**config.mk**
```make
export PLATFORM = asap7
export DESIGN_NAME = core_decode_alu_ctrl
export DESIGN_NICKNAME = d
export VERILOG_FILES = /design/src/rtl/core_decode_alu_ctrl.sv
export SDC_FILE = /design/constraint.sdc
export NUM_CORES = 1
export LEC_CHECK = 0
export BUFFER_PORTS_ARGS = -buffer_cell BUFx2_ASAP7_75t_R
export CAP_MARGIN = 30
export CORE_MARGIN = 1
export CORE_UTILIZATION = 40
export CORNER = BC
export DETAILED_ROUTE_END_ITERATION = 8
export MAX_ROUTING_LAYER = M5
export PLACE_DENSITY = 0.65
export SYNTH_ARGS = -nofsm -noshare
export SYNTH_HDL_FRONTEND = slang
export SYNTH_SLANG_ARGS = --single-unit
```
**constraint.sdc**
```tcl
# times in ps, capacitances in fF
create_clock -name clk_i -period 550 [get_ports clk_i]
set_clock_uncertainty 5 [all_clocks]
set_input_delay 110 -clock clk_i [delete_from_list [all_inputs] [get_ports clk_i]]
set_output_delay 110 -clock clk_i [all_outputs]
set_load 1 [all_outputs]
```
**src/rtl/core_decode_alu_ctrl.sv**
```systemverilog
// RV32I decode stage: registers the ALU control bundle for one instruction
// behind a valid/ready handshake, with flush for redirects.
// ALU op codes: ADD=0 SUB=1 SLL=2 SLT=3 SLTU=4 XOR=5 SRL=6 SRA=7 OR=8 AND=9.
module core_decode_alu_ctrl #(
   parameter int DATA_WIDTH = 32
) (
   input  logic                  clk_i,
   input  logic                  rst_i,
   input  logic                  flush_i,
   input  logic                  in_valid_i,
   output logic                  in_ready_o,
   input  logic [31:0]           instr_i,
   input  logic [DATA_WIDTH-1:0] pc_i,
   output logic                  out_valid_o,
   input  logic                  out_ready_i,
   output logic [3:0]            alu_op_o,
   output logic [1:0]            s1_sel_o,
   output logic                  s2_sel_o,
   output logic [DATA_WIDTH-1:0] imm_o,
   output logic [4:0]            rs1_o,
   output logic [4:0]            rs2_o,
   output logic [4:0]            rd_o,
   output logic                  reg_write_o,
   output logic                  mem_rd_o,
   output logic                  mem_wr_o,
   output logic                  branch_o,
   output logic                  jump_o,
   output logic [1:0]            br_cond_o,
   output logic                  illegal_o,
   output logic [DATA_WIDTH-1:0] pc_o
);

   localparam logic [3:0] ALU_OP_ADD  = 4'd0;
   localparam logic [3:0] ALU_OP_SUB  = 4'd1;
   localparam logic [3:0] ALU_OP_SLL  = 4'd2;
   localparam logic [3:0] ALU_OP_SLT  = 4'd3;
   localparam logic [3:0] ALU_OP_SLTU = 4'd4;
   localparam logic [3:0] ALU_OP_XOR  = 4'd5;
   localparam logic [3:0] ALU_OP_SRL  = 4'd6;
   localparam logic [3:0] ALU_OP_SRA  = 4'd7;
   localparam logic [3:0] ALU_OP_OR   = 4'd8;
   localparam logic [3:0] ALU_OP_AND  = 4'd9;

   localparam logic [6:0] OPC_OP     = 7'b0110011;
   localparam logic [6:0] OPC_OP_IMM = 7'b0010011;
   localparam logic [6:0] OPC_LUI    = 7'b0110111;
   localparam logic [6:0] OPC_AUIPC  = 7'b0010111;
   localparam logic [6:0] OPC_LOAD   = 7'b0000011;
   localparam logic [6:0] OPC_STORE  = 7'b0100011;
   localparam logic [6:0] OPC_BRANCH = 7'b1100011;
   localparam logic [6:0] OPC_JAL    = 7'b1101111;
   localparam logic [6:0] OPC_JALR   = 7'b1100111;

   typedef struct packed {
      logic [3:0]            alu_op;
      logic [1:0]            s1_sel;
      logic                  s2_sel;
      logic [DATA_WIDTH-1:0] imm;
      logic [4:0]            rs1;
      logic [4:0]            rs2;
      logic [4:0]            rd;
      logic                  reg_write;
      logic                  mem_rd;
      logic                  mem_wr;
      logic                  branch;
      logic                  jump;
      logic [1:0]            br_cond;
      logic                  illegal;
      logic [DATA_WIDTH-1:0] pc;
   } ctrl_t;

   logic [6:0] opcode;
   logic [2:0] funct3;
   logic [6:0] funct7;
   logic [3:0] f3_alu_op;
   logic       valid_reg;
   ctrl_t      dec_next;
   ctrl_t      ctrl_reg;

   assign opcode = instr_i[6:0];
   assign funct3 = instr_i[14:12];
   assign funct7 = instr_i[31:25];

   assign in_ready_o = !valid_reg || out_ready_i;

   // Base ALU op selected by funct3 for register and immediate arithmetic
   always_comb begin
      f3_alu_op = ALU_OP_ADD;
      case (funct3)
         3'b000:  f3_alu_op = ALU_OP_ADD;
         3'b001:  f3_alu_op = ALU_OP_SLL;
         3'b010:  f3_alu_op = ALU_OP_SLT;
         3'b011:  f3_alu_op = ALU_OP_SLTU;
         3'b100:  f3_alu_op = ALU_OP_XOR;
         3'b101:  f3_alu_op = ALU_OP_SRL;
         3'b110:  f3_alu_op = ALU_OP_OR;
         default: f3_alu_op = ALU_OP_AND;
      endcase
   end

   // Full instruction decode into the next control bundle
   always_comb begin
      dec_next        = '0;
      dec_next.alu_op = ALU_OP_ADD;
      dec_next.rs1    = instr_i[19:15];
      dec_next.rs2    = instr_i[24:20];
      dec_next.rd     = instr_i[11:7];
      dec_next.pc     = pc_i;
      case (opcode)
         OPC_OP: begin
            dec_next.reg_write = 1'b1;
            dec_next.alu_op    = f3_alu_op;
            if (funct7 == 7'h20) begin
               if (funct3 == 3'b000)      dec_next.alu_op  = ALU_OP_SUB;
               else if (funct3 == 3'b101) dec_next.alu_op  = ALU_OP_SRA;
               else                       dec_next.illegal = 1'b1;
            end else if (funct7 != 7'h00) begin
               dec_next.illegal = 1'b1;
            end
         end
         OPC_OP_IMM: begin
            dec_next.reg_write = 1'b1;
            dec_next.s2_sel    = 1'b1;
            dec_next.alu_op    = f3_alu_op;
            if (funct3 == 3'b001 || funct3 == 3'b101) begin
               // shifts carry only the shift amount, upper bits select SRA
               dec_next.imm = {{(DATA_WIDTH-5){1'b0}}, instr_i[24:20]};
               if (funct3 == 3'b101 && funct7 == 7'h20) dec_next.alu_op  = ALU_OP_SRA;
               else if (funct7 != 7'h00)                dec_next.illegal = 1'b1;
            end else begin
               dec_next.imm = {{(DATA_WIDTH-12){instr_i[31]}}, instr_i[31:20]};
            end
         end
         OPC_LUI, OPC_AUIPC: begin
            dec_next.reg_write = 1'b1;
            dec_next.s1_sel    = (opcode == OPC_LUI) ? 2'b10 : 2'b01;
            dec_next.s2_sel    = 1'b1;
            dec_next.imm       = {instr_i[31:12], 12'b0};
         end
         OPC_LOAD: begin
            dec_next.reg_write = 1'b1;
            dec_next.mem_rd    = 1'b1;
            dec_next.s2_sel    = 1'b1;
            dec_next.imm       = {{(DATA_WIDTH-12){instr_i[31]}}, instr_i[31:20]};
         end
         OPC_STORE: begin
            dec_next.mem_wr = 1'b1;
            dec_next.s2_sel = 1'b1;
            dec_next.imm    = {{(DATA_WIDTH-12){instr_i[31]}}, instr_i[31:25], instr_i[11:7]};
         end
         OPC_BRANCH: begin
            dec_next.branch = 1'b1;
            dec_next.imm    = {{(DATA_WIDTH-13){instr_i[31]}}, instr_i[31], instr_i[7],
                               instr_i[30:25], instr_i[11:8], 1'b0};
            case (funct3)
               3'b000, 3'b001: begin
                  dec_next.alu_op  = ALU_OP_SUB;
                  dec_next.br_cond = {1'b0, funct3[0]};
               end
               3'b100, 3'b101: begin
                  dec_next.alu_op  = ALU_OP_SLT;
                  dec_next.br_cond = {1'b1, funct3[0]};
               end
               3'b110, 3'b111: begin
                  dec_next.alu_op  = ALU_OP_SLTU;
                  dec_next.br_cond = {1'b1, funct3[0]};
               end
               default: dec_next.illegal = 1'b1;
            endcase
         end
         OPC_JAL: begin
            dec_next.reg_write = 1'b1;
            dec_next.jump      = 1'b1;
            dec_next.s1_sel    = 2'b01;
            dec_next.s2_sel    = 1'b1;
            dec_next.imm       = {{(DATA_WIDTH-21){instr_i[31]}}, instr_i[31], instr_i[19:12],
                                  instr_i[20], instr_i[30:21], 1'b0};
         end
         OPC_JALR: begin
            dec_next.reg_write = 1'b1;
            dec_next.jump      = 1'b1;
            dec_next.s2_sel    = 1'b1;
            dec_next.imm       = {{(DATA_WIDTH-12){instr_i[31]}}, instr_i[31:20]};
            if (funct3 != 3'b000) dec_next.illegal = 1'b1;
         end
         default: dec_next.illegal = 1'b1;
      endcase
      // a trapping instruction must have no architectural side effects
      if (dec_next.illegal) begin
         dec_next.reg_write = 1'b0;
         dec_next.mem_rd    = 1'b0;
         dec_next.mem_wr    = 1'b0;
         dec_next.branch    = 1'b0;
         dec_next.jump      = 1'b0;
      end
      if (dec_next.rd == 5'd0) dec_next.reg_write = 1'b0;
   end

   // Output pipeline register: flush first, then load, then drain
   always_ff @(posedge clk_i or posedge rst_i) begin
      if (rst_i) begin
         valid_reg <= 1'b0;
         ctrl_reg  <= '0;
      end else if (flush_i) begin
         valid_reg <= 1'b0;
      end else if (in_valid_i && in_ready_o) begin
         valid_reg <= 1'b1;
         ctrl_reg  <= dec_next;
      end else if (out_ready_i) begin
         valid_reg <= 1'b0;
      end
   end

   assign out_valid_o = valid_reg;
   assign alu_op_o    = ctrl_reg.alu_op;
   assign s1_sel_o    = ctrl_reg.s1_sel;
   assign s2_sel_o    = ctrl_reg.s2_sel;
   assign imm_o       = ctrl_reg.imm;
   assign rs1_o       = ctrl_reg.rs1;
   assign rs2_o       = ctrl_reg.rs2;
   assign rd_o        = ctrl_reg.rd;
   assign reg_write_o = ctrl_reg.reg_write;
   assign mem_rd_o    = ctrl_reg.mem_rd;
   assign mem_wr_o    = ctrl_reg.mem_wr;
   assign branch_o    = ctrl_reg.branch;
   assign jump_o      = ctrl_reg.jump;
   assign br_cond_o   = ctrl_reg.br_cond;
   assign illegal_o   = ctrl_reg.illegal;
   assign pc_o        = ctrl_reg.pc;

endmodule
```
==> results of run 1 <==
[layer usage]
layer / part of all wire / up-vias / track usage
M7: 0 / - / -
M6: 0 / 0 / -
M5: 0.044 / 0 / 0.0305
M4: 0.11 / 80 / 0.0329
M3: 0.44 / 386 / 0.165
M2: 0.40 / 2901 / 0.217
M1: - / 1979 / -
[synth_stat cells]
cell           n  share of area
INVx1        108          0.069
DFFASRHQNx1   95           0.52
OA21x2        62          0.092
OR2x2         45          0.057
AO21x1        34          0.043
BUFx2         19          0.020
AND3x1        16          0.020
AND2x2        14          0.018
OA22x2        13          0.028
NAND2x1       12          0.015
AO221x1        8          0.017
AO32x1         6          0.010
OR3x1          6         0.0076
AO22x1         5         0.0096
OA211x2        5         0.0085
OR4x1          5         0.0074
AND4x1         3         0.0045
AND5x1         3         0.0051
AO22x2         3         0.0064
BUFx3          3         0.0038
BUFx6f         3         0.0064
OAI22x1        3         0.0064
AOI21x1        2         0.0034
NOR2x1         2         0.0025
OR4x2          2         0.0034
OR5x1          2         0.0034
AND4x2         1         0.0017
AO21x2         1         0.0015
INVx2          1        0.00085
TIEHIx1        1        0.00064
XOR2x2         1         0.0023
[through the flow]
stage          hold WS (ps)  setup slack (ps)  instance area, um^2  total power [mW]
3_5_place_dp           34.3               220                 86.1             0.412
4_1_cts                34.3               273                 87.7             0.563
6_report               34.3               258                 87.7             0.559
3_3_place_gp           33.6               224                 85.7             0.409
2_1_floorplan          32.3               261                 72.8             0.354
5_1_grt                35.5               251                 87.7             0.579
[power by group through the flow]
stage,registers [mW],logic (mW),clock network (mW)
floorplan,0.257,0.0975,0
global placement,0.257,0.153,0
detailed placement,0.257,0.155,0
CTS,0.250,0.156,0.157
global route,0.251,0.164,0.163
finish,0.250,0.155,0.154
[cells by family (layout without fill, tap and decap cells)]
kind of cell,count (synthesis),after routing,synth area share
compound gates,142,142,0.226
xor+xnor,1,1,0.00234
buf+inv,134,293,0.100
flops,95,95,0.525
other cells,1,95,0.000637
simple gates,111,111,0.147
[sequential cells by signal, summed over array words and instances, names as in the netlist, 2 cells and up]
signal / cells
rd_o: 5
rs2_o: 5
pc_o: 32
s1_sel_o: 2
imm_o: 32
rs1_o: 5
br_cond_o: 2
alu_op_o: 4
[area by class of cell]
cell class | count | share of cell area
clock inverters | 4 | 0.00399
flip-flops and latches | 95 | 0.410
well taps | 96 | 0.0319
tie cells | 95 | 0.0474
repair buffers | 168 | 0.143
multi-input cells | 254 | 0.293
clock buffers | 12 | 0.0153
inverters | 109 | 0.0547
[how the worst max path moves through the flow]
stage,cells after the start,endpoint,from
2_1_floorplan,1,alu_op_o[0]$_DFFE_PP0P_,rst_i
3_3_place_gp,6,pc_o[21]$_DFFE_PP0P_,out_ready_i
5_1_grt,6,pc_o[17]$_DFFE_PP0P_,out_ready_i
3_5_place_dp,6,pc_o[8]$_DFFE_PP0P_,out_ready_i
6_report,6,pc_o[8]$_DFFE_PP0P_,out_ready_i
4_1_cts,6,pc_o[15]$_DFFE_PP0P_,out_ready_i
==> results.toml, run 1 <==
[status]
outcome = "finished, final reports clean"

[critical_path]
r2r_end = "pc_o[8]$_DFFE_PP0P_"
crit_arrival_ps = 331
path_class = "primary input to register"
worstPathCellList = "BUFx2, NOR2x1, OR3x2, BUFx3, OR2x2, OA21x2"
critical_path_buf_inv_count = 2
r2r-start = "out_valid_o$_DFFE_PP0P_"
crit_family = "simple AND/OR/NAND/NOR gates"
end_kind = "register"
startpoint_type = "primary input"
crit_path_max_fanout = 69
required_ps = 589
r2r_cells = 5
critical-path-slowest-cell = "OR3x2"
crit_path_max_incr_delay_ps = 68
r2r_slack_ps = 276

[routing]
dr.pass1.iters = 4
wire_per_inst_um = 2.01
wl_m4_um = 192
postRouteWirelength_um = 1670
vias = 5346
drt-vias-per-instance = 6.42
m3_length_um = 739
ant_nets = 0
post-route-drc-count = 0
drt_iter0_drc = 121
routedLengthm2_um = 667

[clock_network]
numCtsBuffers = 9
path_clk_slew_ps = 20
cts_hold_buf = 0
insertion_delay_ps = 49
cts-root-buf = "BUFx4"
cts_tree = "built"
cts.sinks = 95
cts_setup_buffers = 0
cts_max_path_buffers = 2
cts-resized-gates = 0
htreeDepth = 3

[place]
globalplace.congestion = 0.609
dp.cells = 817
portBuffers = 164
dp_hpwl_um = 1240

[global_routing]
grt_max_degree = 70
grt_overflow_total = 0
grtUsageTotal = 0.117
grt_pass1_wl_um = 2630
grt_pass1_vias = 5075

[sta]
hold_viol_final = 0
maxSlewHeadroom = 0.343
timing.final.crit_share = 0.531
max_freq_mhz = 3420
setup_viol = 0
setup_tns_ps = 0
finalCriticalPeriod_ps = 292
slew_violations = 0
worst_pin_slew_ps = 210
rsz0062_at_grt = "false"

[final_layout]
nNetsFinal = 801
fill_cells = 927
layout_commonest_cell = "BUFx2"
multi_input_area_um2 = 25.7
layout_common_cells = "165 x BUFx2, 107 x INVx1, 95 x DFFASRHQNx1, 95 x TIEHIx1, 62 x OA21x2"
regArea_um2 = 36.0
antenna_cells = 0
stdcell_count = 833
finalCoreUtilization = 0.518
drive_above_1_share = 0.453
syn2layout_area_growth_pct = 27.8

[floorplanning]
fp.coreArea_um2 = 169
rows = 48
ios = 165
fp.dieArea_um2 = 228
die_height_um = 15.1
fp.dieW_um = 15.1
initial_core_util = 0.405

[yosys]
synth_seq_area_share = 0.525
synth.distinct_cells = 31
yosysWarnings = 1
avgSynthCellArea_um2 = 0.142
syn_inst = 484
ys_ff_latch = 95
synth_area_um2 = 68.7

[power]
powerDensity_nw_per_um2 = 6370
internal_power_mw = 0.382
leakage_nw = 43.5
power_frac_comb = 0.277
ir_drop_uv = 1800
pwr-share-seq = 0.447
p_clk_frac = 0.275
netSwitchingFraction = 0.316
power.net_switching_mw = 0.176

[worst_hold_path]
hold_path_depth = 1
min_to = "reg_write_o$_DFFE_PP0P_"
worstHoldStart = "reg_write_o$_DFFE_PP0P_"
hold_class = "register to register"

[run]
maxCapViolations = 0
Power figures use the tool's default switching activity.
==> run 2, diff against run 1 <==
==> constraint.sdc (replaced) <==
# times in ps, capacitances in fF
create_clock -name clk_i -period 276 [get_ports clk_i]
set_clock_uncertainty 5 [all_clocks]
set_input_delay 55.2 -clock clk_i [delete_from_list [all_inputs] [get_ports clk_i]]
set_output_delay 55.2 -clock clk_i [all_outputs]
set_load 1 [all_outputs]
==> run 2 against run 1 <==
Net effect: combinational power grew 99%; non-clock buffer count rose by 3; total power up 100%; die area is the same; sequential power is 99% higher; via count is 0.34% lower; register-to-register slack lost 210 ps; global-route usage is 0.56 points lower; count of clock-buffer cells in the layout did not move; sequential share of layout area decreased by 0.088 points; critical path type is now register to register.
==> results.toml, run 2 (same netlist as run 1, synthesis figures left out) <==
[critical_path]
path_class = "register to register"
r2r_cells = 5
startpoint_type = "register"
r2r_slack_ps = 63
r2r_end = "alu_op_o[2]$_DFFE_PP0P_"
required_ps = 317
r2r-start = "out_valid_o$_DFFE_PP0P_"
crit_arrival_ps = 255
end_kind = "register"
crit_path_max_fanout = 97

[global_routing]
grt_max_degree = 98
grtUsageTotal = 0.112
grt_overflow_total = 0
grt_pass1_wl_um = 2490
grt_pass1_vias = 4821

[final_layout]
layout_common_cells = "165 x BUFx2, 107 x INVx1, 95 x DFFASRHQNx1, 95 x TIEHIx1, 62 x OA21x2"
layout_commonest_cell = "BUFx2"
antenna_cells = 0
nNetsFinal = 804
syn2layout_area_growth_pct = 28.1
drive_above_1_share = 0.455

[power]
total_power_mw = 1.12
powerDensity_nw_per_um2 = 12700
ir_drop_uv = 3270
leakage_nw = 43.7

[clock_network]
numCtsBuffers = 9
cts-root-buf = "BUFx4"
path_clk_slew_ps = 22
cts_setup_buffers = 0
htreeDepth = 3
insertion_delay_ps = 49
cts_hold_buf = 0
cts_max_path_buffers = 2
cts_tree = "built"
cts.sinks = 95
cts-resized-gates = 0

[floorplanning]
die_height_um = 15.1
rows = 48
initial_core_util = 0.405
ios = 165
fp.dieArea_um2 = 228
fp.dieW_um = 15.1
fp.coreArea_um2 = 169

[sta]
max_freq_mhz = 4680
maxSlewHeadroom = 0.626
setup_viol = 0
hold_viol_final = 0
finalCriticalPeriod_ps = 213
rsz0062_at_grt = "false"
worst_pin_slew_ps = 120
setup_tns_ps = 0
timing.final.crit_share = 0.773
slew_violations = 0

[routing]
postRouteWirelength_um = 1630
drt-vias-per-instance = 6.37
drt_iter0_drc = 114
dr.pass1.iters = 4
vias = 5328
wire_per_inst_um = 1.95
post-route-drc-count = 0
ant_nets = 0

[place]
portBuffers = 164
globalplace.congestion = 0.600
dp_hpwl_um = 1220

[worst_hold_path]
hold_path_depth = 2
hold_class = "primary input to register"
min_to = "imm_o[8]$_DFFE_PP0P_"
worstHoldStart = "instr_i[28]"

[run]
maxCapViolations = 0

[status]
outcome = "finished, final reports clean"
run 2: layout make-up:
class | count | area, um^2
clock buffer | 12 | 1.40
clock inverter | 4 | 0.335
inverter | 109 | 4.80
timing repair buffer | 171 | 12.7
multi-input combinational | 254 | 25.7
sequential | 95 | 36.0
fill | 916 | 81.4
tap | 96 | 2.80
tie | 95 | 4.16
run 2: worst max-delay path by stage:
stage | startpoint | to | slack (ps) | depth (start not counted)
floorplan | rst_i | alu_op_o[0]$_DFFE_PP0P_ | 42 | 1
global placement | instr_i[31] | branch_o$_DFFE_PP0P_ | 50 | 6
detailed placement | instr_i[6] | imm_o[27]$_DFFE_PP0P_ | 47 | 7
CTS | out_valid_o$_DFFE_PP0P_ | reg_write_o$_DFFE_PP0P_ | 69 | 5
global route | out_valid_o$_DFFE_PP0P_ | alu_op_o[2]$_DFFE_PP0P_ | 59 | 5
finish | out_valid_o$_DFFE_PP0P_ | alu_op_o[2]$_DFFE_PP0P_ | 63 | 5
run 2: critical path, cell delays in order, from the launching register on:
cell	delay [ps]
DFFASRHQNx1	50
NOR2x1	17
OR3x2	27
BUFx6f	31
AO32x1	41
AO21x1	16
run 2: stage by stage:
step | hold WS [ps] | utilization | setup slack [ps] | cell area, um^2 | instances
finish | 12.4 | 0.519 | 62.5 | 87.9 | 836
detailed placement | 34.2 | 0.509 | 47.2 | 86.2 | 820
floorplan | 32.3 | - | 42.0 | 72.8 | 578
CTS | 10.8 | 0.519 | 69.2 | 87.9 | 836
global placement | 34.5 | 0.509 | 50.0 | 86.2 | 820
global route | 9.36 | 0.519 | 58.7 | 87.9 | 836
run 2: report_power, final:
group | switching (mW) | internal, mW | total (mW) | leakage, nW
clock network | 0.177 | 0.132 | 0.309 | 1.35
logic | 0.151 | 0.157 | 0.308 | 31.5
registers | 0.0194 | 0.479 | 0.498 | 10.9
run 2: layer usage:
layer	wire, um	vias to the layer above	global-route usage
M5	77	0	0.0310
M2	648	2855	0.209
M1	-	1985	-
M4	173	85	0.0249
M7	0	-	-
M6	0	0	-
M3	726	403	0.159
